### config.mk
export PLATFORM = asap7
export DESIGN_NAME = seg7_scan_mux
export DESIGN_NICKNAME = d
export VERILOG_FILES = /design/src/rtl/seg7_pkg.sv /design/src/rtl/seg7_glyph_decode.sv /design/src/rtl/seg7_scan_mux.sv
export SDC_FILE = /design/constraint.sdc
export NUM_CORES = 1
export LEC_CHECK = 0
export BUFFER_PORTS_ARGS = -buffer_cell BUFx3_ASAP7_75t_R
export CAP_MARGIN = 0
export CORE_ASPECT_RATIO = 1.1
export CORE_MARGIN = 1.2
export CORE_UTILIZATION = 57
export CORNER = TC
export DETAILED_ROUTE_END_ITERATION = 8
export HOLD_SLACK_MARGIN = 5.0
export PLACE_DENSITY = 0.89
export RECOVER_POWER = 50
export SKIP_CTS_REPAIR_TIMING = 1
export SYNTH_ARGS = -nofsm -noshare
export SYNTH_HDL_FRONTEND = slang
export SYNTH_SLANG_ARGS = --single-unit
### constraint.sdc
# times in ps, capacitances in fF
create_clock -name clk -period 400 [get_ports clk]
set_input_delay 80 -clock clk [delete_from_list [all_inputs] [get_ports clk]]
set_output_delay 80 -clock clk [all_outputs]
set_load 0.5 [all_outputs]
### src/rtl/seg7_pkg.sv
// Shared constants for the multiplexed 7-segment driver: glyph table,
// blank pattern, PWM phase width and the "all anodes off" pattern.
package seg7_pkg;

  // PWM phase counter width: 16 brightness steps per digit slot.
  localparam int PHASE_W = 4;

  // Active-low segment pattern with every segment dark.
  localparam logic [6:0] SEG_BLANK = 7'h7F;

  // Widest anode bus supported; the top slices off NUM_DIGITS bits.
  localparam logic [7:0] ANODES_OFF = 8'hFF;

  // Active-low glyphs indexed by 4-bit value, segs[0]=A .. segs[6]=G.
  // Entries 10-15 are A, b, C, d, E, F.
  localparam logic [15:0][6:0] GLYPH_TABLE = {
    7'h0E, 7'h06, 7'h21, 7'h46, 7'h03, 7'h08, 7'h10, 7'h00,
    7'h78, 7'h02, 7'h12, 7'h19, 7'h30, 7'h24, 7'h79, 7'h40
  };

endpackage

### src/rtl/seg7_glyph_decode.sv
// Combinational 4-bit value to active-low 7-segment glyph. With hex_mode
// low, values above 9 have no decimal glyph and are shown dark.
module seg7_glyph_decode
  import seg7_pkg::*;
(
  input  logic [3:0] value,
  input  logic       hex_mode,
  output logic [6:0] segs
);

  // Table lookup, with non-decimal values blanked outside hex mode.
  always_comb begin
    segs = GLYPH_TABLE[value];
    if (!hex_mode && (value > 4'd9)) begin
      segs = SEG_BLANK;
    end
  end

endmodule

### src/rtl/seg7_scan_mux.sv
// N-digit multiplexed 7-segment driver with per-digit decimal points,
// leading-zero blanking, 16-step PWM brightness and a frame-coherent
// snapshot of the displayed value so a frame never mixes old and new data.
module seg7_scan_mux
  import seg7_pkg::*;
#(
  parameter int NUM_DIGITS = 4,
  parameter int CLK_DIV    = 1000,
  parameter int HEX_MODE   = 1
) (
  input  logic                    clk,
  input  logic                    rst,
  input  logic                    en,
  input  logic [4*NUM_DIGITS-1:0] digits,
  input  logic [NUM_DIGITS-1:0]   dp_in,
  input  logic                    lzb,
  input  logic [3:0]              bright,
  output logic [NUM_DIGITS-1:0]   anodes,
  output logic [6:0]              segs,
  output logic                    dp,
  output logic                    frame_start
);

  localparam int PRE_W = (CLK_DIV > 1) ? $clog2(CLK_DIV) : 1;
  localparam int IDX_W = $clog2(NUM_DIGITS);

  logic [PRE_W-1:0]        pre_cnt;
  logic [PHASE_W-1:0]      phase;
  logic [IDX_W-1:0]        idx;
  logic [4*NUM_DIGITS-1:0] snap_digits;
  logic [NUM_DIGITS-1:0]   snap_dp;
  logic                    snap_lzb;
  logic                    load_pending;

  logic                    tick;
  logic                    phase_last;
  logic                    idx_last;
  logic                    load;
  logic [3:0]              cur_value;
  logic                    cur_blank;
  logic [6:0]              glyph;
  logic [NUM_DIGITS-1:0]   blank_mask;
  logic [NUM_DIGITS-1:0]   anodes_next;

  assign tick       = (pre_cnt == PRE_W'(CLK_DIV - 1));
  assign phase_last = (phase == {PHASE_W{1'b1}});
  assign idx_last   = (idx == IDX_W'(NUM_DIGITS - 1));
  // A new snapshot is taken as the scan wraps back to digit 0, or on the
  // very first tick after reset so the display does not wait a whole frame.
  assign load       = tick && ((phase_last && idx_last) || load_pending);

  // Prescaler, PWM phase and digit index counters; they free-run even
  // while the display is disabled.
  always_ff @(posedge clk) begin
    if (rst) begin
      pre_cnt <= '0;
      phase   <= '0;
      idx     <= '0;
    end else begin
      if (tick) begin
        pre_cnt <= '0;
        phase   <= phase + 1'b1;
        if (phase_last) begin
          idx <= idx_last ? '0 : idx + 1'b1;
        end
      end else begin
        pre_cnt <= pre_cnt + 1'b1;
      end
    end
  end

  // Frame-coherent capture of the displayed value, dots and blanking mode.
  always_ff @(posedge clk) begin
    if (rst) begin
      snap_digits  <= '0;
      snap_dp      <= '0;
      snap_lzb     <= 1'b0;
      load_pending <= 1'b1;
    end else if (load) begin
      snap_digits  <= digits;
      snap_dp      <= dp_in;
      snap_lzb     <= lzb;
      load_pending <= 1'b0;
    end
  end

  // Leading-zero mask: digit i (i>0) is dark when it and every digit to
  // its left are zero. Digit 0 always shows, so zero reads as "0".
  always_comb begin
    logic zeros_left;
    zeros_left = 1'b1;
    blank_mask = '0;
    for (int i = NUM_DIGITS - 1; i >= 0; i--) begin
      zeros_left = zeros_left && (snap_digits[4*i +: 4] == 4'h0);
      if (i > 0) begin
        blank_mask[i] = snap_lzb && zeros_left;
      end
    end
  end

  assign cur_value = snap_digits[{idx, 2'b00} +: 4];
  assign cur_blank = blank_mask[idx];

  seg7_glyph_decode u_decode (
    .value    (cur_value),
    .hex_mode (HEX_MODE != 0),
    .segs     (glyph)
  );

  // Only the active digit's anode may go low, and only during its PWM on-time.
  always_comb begin
    anodes_next = ANODES_OFF[NUM_DIGITS-1:0];
    if (en && (phase <= bright)) begin
      anodes_next[idx] = 1'b0;
    end
  end

  // Registered pin drivers, one clock behind the scan counters.
  always_ff @(posedge clk) begin
    if (rst) begin
      anodes      <= ANODES_OFF[NUM_DIGITS-1:0];
      segs        <= SEG_BLANK;
      dp          <= 1'b1;
      frame_start <= 1'b0;
    end else begin
      anodes      <= anodes_next;
      segs        <= cur_blank ? SEG_BLANK : glyph;
      dp          <= cur_blank ? 1'b1 : ~snap_dp[idx];
      frame_start <= load;
    end
  end

endmodule
# After elaboration in Yosys (flattened, before gate mapping)
# Memory sizes are Yosys's and may differ from the RTL's. A register that Yosys moved wholly into a read port is not among the register bits.
# Index checks and enable logic that the tools add are counted.
# W data, S select, Z words.
totals:
  latchBits: 0
  ff_bits: 44
  memories: 1
  ram_bits: 0
  rom_bits: 112
mem_list:
  columns: ["name", "words", "word_bits", "read_ports", "rd_clocked_by_memory_dff", "wr", "line", "source"]
  rows:
  - ["(no name shown)", 16, 7, 1, 1, 0, "seg7_glyph_decode.sv:13", "segs = GLYPH_TABLE[value];"]
classes:
  n_eq_ne: 3
  n_addsub: 3
  bitwise: 3
  n_shift: 1
  order_cmp: 3
  n_reduce_logical: 17
  n_div: 0
  multipliers: 0
  mux: 7
ops:
  columns: ["cell", "count"]
  rows:
  - ["$shiftx A16 B5 Y4", 1]
  - ["$logic_not A4 Y1", 3]
  - ["$add A10 B1 Y10 const B", 1]
  - ["$eq A10 B10 Y1 const B", 1]
  - ["$logic_and A1 B1 Y1", 9]
  - ["$reduce_or A2 Y1", 3]
  - ["$add A4 B1 Y4 const B", 1]
  - ["$bmux W1 S2", 2]
  - ["$eq A4 B4 Y1 const B", 1]
  - ["$le A4 B4 Y1", 1]
  - ["$not A4 Y4", 1]
  - ["$lt A2 B3 Y1 const B", 1]
  - ["$mux W1", 3]
  - ["$add A2 B1 Y2 const B", 1]
  - ["$demux W1 S2", 1]
  - ["$eq A2 B2 Y1 const B", 1]
  - ["$ge A2 B1 Y1 const B", 1]
  - ["$mux W2", 1]
  - ["$not A1 Y1", 2]
  - ["$reduce_and A2 Y1", 1]
  - ["$logic_or A1 B1 Y1", 1]

# Longest topological paths before layout
# Gate-level depths: netlist of run 1.
logic_depth:
  word_depth: 7
  depth_mapped: 8
  depth_no_buf: 5

# Cells and area by module
# From an unflattened synthesis of run 1, not the netlist that was laid out.
hier_totals:
  cells_unflattened: 317
  hier_area_um2: 39.337
modules_own_cells:
  columns: ["module", "cells_per_inst", "instances", "area_each_um2"]
  rows:
  - ["seg7_scan_mux", 273, 1, 35.021]
  - ["seg7_glyph_decode", 44, 1, 4.316]

# Worst setup path after synthesis of run 1
# No wires, ideal clock.
synth_timing:
  path_type: "flip-flop to flip-flop"
  start: "reg pre_cnt[5]"
  end: "reg snap_digits[4]"
  stages_incl_launch_ff: 9
  n_path_buf: 3
  arrival_time_ps: 280.2
  setup_time_ps: 20.1
  slack_ps: 99.7
  path_cell_list: "DFFHQNx1 > OR4x1 > OR4x1 > BUFx6f > AO21x1 > BUFx6f > BUFx12f > NAND2x1 > OA211x2"
synth_between:
  elab_chain_cells: 2
synth_rtl:
  columns: ["element", "line", "source"]
  rows:
  - ["from (decl)", "seg7_scan_mux.sv:27", "logic [PRE_W-1:0] pre_cnt;"]
  - ["from (signal assigned)", "seg7_scan_mux.sv:67", "pre_cnt <= pre_cnt + 1'b1;"]
  - ["$eq A10 B10 Y1", "seg7_scan_mux.sv:45", "assign tick = (pre_cnt == PRE_W'(CLK_DIV - 1));"]
  - ["$logic_and A1 B1 Y1", "seg7_scan_mux.sv:50", "assign load = tick && ((phase_last && idx_last) || load_pending);"]
  - ["to (signal assigned)", "seg7_scan_mux.sv:80", "snap_digits <= digits;"]
  - ["to (decl)", "seg7_scan_mux.sv:30", "logic [4*NUM_DIGITS-1:0] snap_digits;"]
# No other way between the ends.
# A chain may end at the register's enable or synchronous reset.

# Worst setup path after layout of run 1
layout_timing:
  start: "reg pre_cnt[0]"
  end: "reg snap_dp[0]"
layout_between:
  elab_chain_cells: 2
layout_rtl:
  columns: ["element", "line", "source"]
  rows:
  - ["$eq A10 B10 Y1", "seg7_scan_mux.sv:45", null]
  - ["$logic_and A1 B1 Y1", "seg7_scan_mux.sv:50", null]
  - ["to (signal assigned)", "seg7_scan_mux.sv:81", "snap_dp <= dp_in;"]
  - ["to (decl)", "seg7_scan_mux.sv:31", "logic [NUM_DIGITS-1:0] snap_dp;"]
# No other way between the ends.

==> impl_results.md, run 1 <==
* CP Launch Type: flip-flop
* CTS Buf Count at 5
* I/O Buffers at 40
* Initial DRC count at 96
* Fmax at 2970 MHz
* Syn_area_per_cell at 0.138 um^2
* Number of routed nets with antenna violations at 0
* Synthesized Nets at 288
* Cells after synthesis at 260
* RSZ-0062 raised after global routing: false
* Gr ovfl total at 0
* DRT M2 WL at 220 um
* Ant diodes at 0
* Max-slew headroom at 64.9%
* Via/cell ratio at 6.58
* Hold_ws at 31.3 ps
* Distinct cells, synth at 29
* Maximum fanout along the worst path at 43
* Crit path arrival time at 382 ps
* Htree depth at 2
* Post-route minimum period at 336 ps
* Least-Margin Pin Slew at 112 ps
* Nets at 324
* Height of the chip at 10.7 um
* Area delta synth->final at 13.2%
* Outcome: complete, no violations
* Max-Cap Viols at 0
* Hold Path Class: input pin to flip-flop
* Sequential element share of the synthesized area at 41.4%
* Ports at 41
* Non-filler cells, final at 357
* Post-synth top area cell: DFFHQNx1
* Leak at 39.5 nW
* Max layer used: M5
* Dominant cells by area after synthesis: DFFHQNx1, OA211x2, NAND2x1, AND2x2, AO211x2
* Yosys top cell area share at 41.4%
* CP endpoint kind: flip-flop
* Wire per inst at 1.55 um
* Ratio of cells with drive above 1 in the final layout at 40.1%
* DR WL M3 at 270 um
* CP Class: flip-flop to flip-flop
* Cell Pwr Density at 6350 nW/um^2
* Final setup vio count at 0
* Residual DRC count at 0
* Flop-to-flop setup slack at 64 ps
* DRT Pass-1 Iters at 4
* Routed vias at 2348
* Die width at 9.96 um
* Initial core utilization at 59.0%
* FP Rows at 30
* Synth warn at 1
* CTS clock-pin slew for the worst setup and hold paths at 48 ps
* Vias in the first global route at 2230
* Root Buffer: BUFx2
* M4 Wirelength at 43 um
* Placed Cells at 349
* Clock Skew at 6.13 ps
* CP required at 446 ps
* Pin count of the biggest net entering global routing at 44
* Max clock buf depth at 2
* Hold Vio Cnt, Final at 0
* Setup TNS at 0 ps
* Synthesized flop and latch total at 51
* Slew Limit Fails at 0
* CTS Sinks at 51
* Gpl congestion at 0.488
* Core box area at 60.8 um^2
* Final wirelength at 552 um
* CTS tree: built
* Clock insertion delay at the later pin of the skew report at 59 ps
* Fin util at 66.8%
* Peak VDD IR at 2560 uV
* First-pass GRT wire length at 949 um
* Die ar. at 107 um^2
* Post-Syn Area at 35.9 um^2
* All-Layer GR Usage at 6.68%
* Post-detail-place hpwl at 421 um
* Period utilization at 84.1%
[area by class of cell]
class | count | area [um^2]
well taps | 60 | 1.75
clock buffers | 7 | 0.919
clock inverters | 1 | 0.102
inverters | 25 | 1.09
multi-input cells | 169 | 18.2
flip-flops and latches | 51 | 14.9
fillers | 314 | 20.2
repair buffers | 44 | 3.69
[stage by stage]
stage / setup slack [ps] / instance area, um^2 / total power (W)
4_1_cts: 70.2 / 40.8 / 0.000260
3_3_place_gp: 80.4 / 39.8 / 0.000172
3_5_place_dp: 76.1 / 39.8 / 0.000173
6_report: 63.7 / 40.6 / 0.000258
5_1_grt: 54.1 / 40.6 / 0.000263
2_1_floorplan: 99.7 / 35.9 / 0.000164
[kinds of logic (layout without fill, tap and decap cells)]
| group | after synthesis | count (layout) | share of synthesized area, % |
|---|---|---|---|
| compound gates | 68 | 68 | 24.3 |
| flops | 51 | 51 | 41.4 |
| xor+xnor | 3 | 3 | 1.34 |
| buf+inv | 40 | 77 | 7.88 |
| fa+ha+maj | 3 | 3 | 1.10 |
| simple gates | 95 | 95 | 23.9 |
[layout by cell type (no fill, tap or decap), types with 5 or more instances in the layout]
cell	count
OA211x2	28
OR2x2	5
AND2x2	19
AO211x2	6
AND3x1	10
AO21x1	12
OAI21x1	6
AND4x1	5
AO221x1	6
BUFx3	28
INVx1	25
NAND2x1	35
OR4x1	7
OR3x1	9
BUFx2	20
DFFHQNx1	51
[critical path, cell delays in order (launching register included)]
cell      delay [ps]
DFFHQNx1          76
OR3x1             46
OR4x1             69
AO21x1            35
BUFx6f            33
NAND2x1           21
OA211x2           29
[synthesized netlist by cell type, drive strengths merged]
master,number
DFFHQN,51
OA22,1
NAND2,35
OA211,28
AND2,19
AOI22,1
OR4,7
OA21,1
AO221,6
OR3,9
INV,25
NOR2,2
BUF,15
AND3,10
OAI21,6
AND4,5
AOI21,3
AO211,6
OR2,6
XNOR2,1
OR5,2
XOR2,2
MAJ,3
AOI211,4
AO21,12
[report_power, final]
group	leakage [nW]	switching, W	internal [W]	total, W
clock network	1.32	0.0000491	0.0000437	0.0000928
logic	27.0	0.00000484	0.00000856	0.0000134
registers	11.2	0.00000123	0.000150	0.000152
total	39.5	0.0000552	0.000203	0.000258
[path summary, 6_finish.rpt]
path / from / endpoint / cells past startpoint
worst min register to register: pre_cnt[9]$_SDFF_PP0_ / pre_cnt[9]$_SDFF_PP0_ / 2
worst max register to register: pre_cnt[0]$_SDFF_PP0_ / snap_dp[0]$_SDFFE_PP0P_ / 6
worst max-delay path: pre_cnt[0]$_SDFF_PP0_ / snap_dp[0]$_SDFFE_PP0P_ / 6
worst min-delay path: rst / frame_start$_SDFF_PP0_ / 2
[routing by layer]
layer / up-vias / global-route usage (%)
M4: 20 / 2.90
M3: 108 / 13.3
M1: 983 / -
M2: 1237 / 14.4
M6: 0 / 0
M5: 0 / 1.92
M7: - / 0
[registers in the layout, summed over array words and instances, names as in the netlist]
name / cells
anodes: 4
dp: 1
frame_start: 1
idx: 2
load_pending: 1
phase: 4
pre_cnt: 10
segs: 7
snap_digits: 16
snap_dp: 4
snap_lzb: 1
No activity file was read; power rests on OpenSTA's default activity.
==> run 2: changes to the inputs <==
CORE_UTILIZATION = 52   (was 57)
PLACE_DENSITY = 0.86   (was 0.89)
clock period = 295 ps   (was 400 ps; I/O delays follow)
==> run 2 against run 1 <==
  * Global-route usage down 0.36 points
  * Die area up 7.4%
  * Worst hold slack worse by 18 ps
  * Routed wire length up 3.8%
  * Critical path depth unchanged
  * Sequential cell count unchanged
  * Sequential power up 35%
  * Largest power group unchanged
==> impl_results.md, run 2 (synthesized netlist as in run 1, its figures left out) <==
* Outcome: complete, no violations
* Fmax at 3480 MHz (+17%)
* CP startpoint: pre_cnt[8]$_SDFF_PP0_
* Hold_ws at 13.6 ps (-17.7 ps)
* CP endpoint kind: flip-flop
* Via/cell ratio at 6.37 (-3.1%)
* Slew Limit Fails at 0 (unchanged)
* Hold Path Class: input pin to flip-flop
* I/O Buffers at 40 (unchanged)
* Maximum fanout along the worst path at 16 (-63%)
* CP Cell Sequence: OR4x1 -> OR4x1 -> AO21x1 -> BUFx6f -> NAND2x1 -> OA211x2
* Critical-path top delay cell: DFFHQNx1
* CP Launch Type: flip-flop
* DRT Pass-1 Iters at 4 (unchanged)
* Die width at 10.3 um (+3.6%)
* Vias in the first global route at 2342 (+5.0%)
* Largest Register: snap_digits
* Most used cell, CP: OR4x1
* R2R depth at 6 (unchanged)
* Commonest non-fill, non-tap cell in the layout: DFFHQNx1
* Final setup vio count at 0 (unchanged)
* Post-route minimum period at 287 ps (-49.2 ps)
* Commonest non-fill, non-tap cells in the layout: DFFHQNx1, BUFx3, NAND2x1
* R2R Path End: snap_dp[0]$_SDFFE_PP0P_
* Number of routed nets with antenna violations at 0 (unchanged)
* CTS Buf Count at 5 (unchanged)
* Routed vias at 2402 (+2.3%)
* Wire per inst at 1.52 um (-1.7%)
* Hold Crit Endpoint: frame_start$_SDFF_PP0_
* Residual DRC count at 0 (unchanged)
* Multi-input gate area at 18.2 um^2 (+0.32%)
* FP Rows at 31 (+3.3%)
* Core box area at 65.5 um^2 (+7.8%)
* FF-to-FF Start: pre_cnt[8]$_SDFF_PP0_
* Flop-to-flop setup slack at 8 ps (-56 ps)
* FF+latch area at 14.9 um^2 (unchanged)
* Setup TNS at 0 ps (unchanged)
* Final wirelength at 573 um (+3.8%)
* Nets at 343 (+5.9%)
* Height of the chip at 11.1 um (+3.7%)
* Ant diodes at 0 (unchanged)
* Design area at 42.0 um^2 (+3.3%)
* Fill cell count at 370 (+18%)
* RSZ-0062 raised after global routing: false
* Clock insertion delay at the later pin of the skew report at 57 ps (about the same)
* Fin util at 64.0% (-2.8 points)
* Crit path arrival time at 331 ps (-51 ps)
* CTS clock-pin slew for the worst setup and hold paths at 44 ps (-4 ps)
* Ratio of cells with drive above 1 in the final layout at 43.8% (+3.7 points)
* Gpl congestion at 0.552 (+13%)
* Min-delay src: rst
* First-pass GRT wire length at 982 um (+3.5%)
* CTS Sinks at 51 (unchanged)
* Root Buffer: BUFx2
* Initial core utilization at 54.7% (-4.3 points)
* Peak VDD IR at 2080 uV (-19%)
* WHS Path Cells at 2 (unchanged)
* Area delta synth->final at 16.9%
* CP required at 339 ps (-107 ps)
* Largest registers: snap_digits (16), pre_cnt (10), segs (7)
* Leak at 42.8 nW (+8.4%)
* Crit-path max cell delay at 63 ps (-13 ps)
* Max-slew headroom at 76.5% (+12 points)
* CP Class: flip-flop to flip-flop
* CTS tree: built
* Hold Vio Cnt, Final at 0 (unchanged)
* Max-Cap Viols at 0 (unchanged)
* Pin count of the biggest net entering global routing at 26 (-41%)
* Initial DRC count at 86 (-10%)
* Die ar. at 115 um^2 (+7.4%)
* Post-DP Area at 41.7 um^2 (+4.8%)
* All-Layer GR Usage at 6.32% (-0.36 points)
* Total power at 0.000309 W (+20%)
* Max clock buf depth at 2 (unchanged)
* Ports at 41 (unchanged)
* Largest register FFs at 16 (unchanged)
* Gr ovfl total at 0 (unchanged)
* Htree depth at 2 (unchanged)
* Buf/Inv on CP at 1 (unchanged)
* Post-detail-place hpwl at 451 um (+7.1%)
* Period utilization at 97.3% (+13 points)
* Least-Margin Pin Slew at 75.3 ps (-37.0 ps)
* Clock Skew at 6.42 ps (+0.291 ps)
* Critical path's top delay family: simple AND/OR/NAND/NOR gates
* Cell Pwr Density at 7360 nW/um^2 (+16%)
run 2: changes by cell type in the layout (fill, tap and decap cells not counted), sizes merged:
cell | previous run | this run
BUF | 51 | 69
run 2: worst max path at each step:
| stage | endpoint | slack, ps | cells after the start |
|---|---|---|---|
| 2_1_floorplan | snap_digits[4]$_SDFFE_PP0P_ | -3 | 8 |
| 5_1_grt | snap_dp[0]$_SDFFE_PP0P_ | 0.7 | 6 |
| 6_report | snap_dp[0]$_SDFFE_PP0P_ | 8 | 6 |
| 3_3_place_gp | snap_dp[0]$_SDFFE_PP0P_ | 18 | 6 |
| 3_5_place_dp | snap_dp[0]$_SDFFE_PP0P_ | 15 | 6 |
| 4_1_cts | snap_dp[1]$_SDFFE_PP0P_ | 9 | 6 |
run 2: stage by stage:
step / setup WS (ps) / cells
6_report: 7.84 / 377
5_1_grt: 0.710 / 377
4_1_cts: 8.87 / 377
3_5_place_dp: 14.7 / 370
3_3_place_gp: 17.6 / 370
2_1_floorplan: -2.89 / 260
run 2: final cells by class:
type / count / area share (%)
repair buffers: 63 / 13.0
clock buffers: 6 / 1.04
inverters: 25 / 2.61
flip-flops and latches: 51 / 35.4
well taps: 62 / 4.31
clock inverters: 1 / 0.174
multi-input cells: 169 / 43.5
run 2: report_power, final:
group,switching (W),internal [W],leakage (nW),total [W]
combinational,0.00000758,0.0000128,31.1,0.0000204
clock,0.0000612,0.0000222,0.486,0.0000834
sequential,0.000000965,0.000204,11.2,0.000205
total,0.0000697,0.000239,42.8,0.000309
run 2: per-layer routing:
layer / GRT usage (%) / share of wire, % / routed length (um)
M4: 2.38 / 7.3 / 42
M2: 13.9 / 42 / 239
M6: 0 / 0 / 0
M5: 2.56 / 4.5 / 26
M3: 12.1 / 46 / 265
M7: 0 / 0 / 0
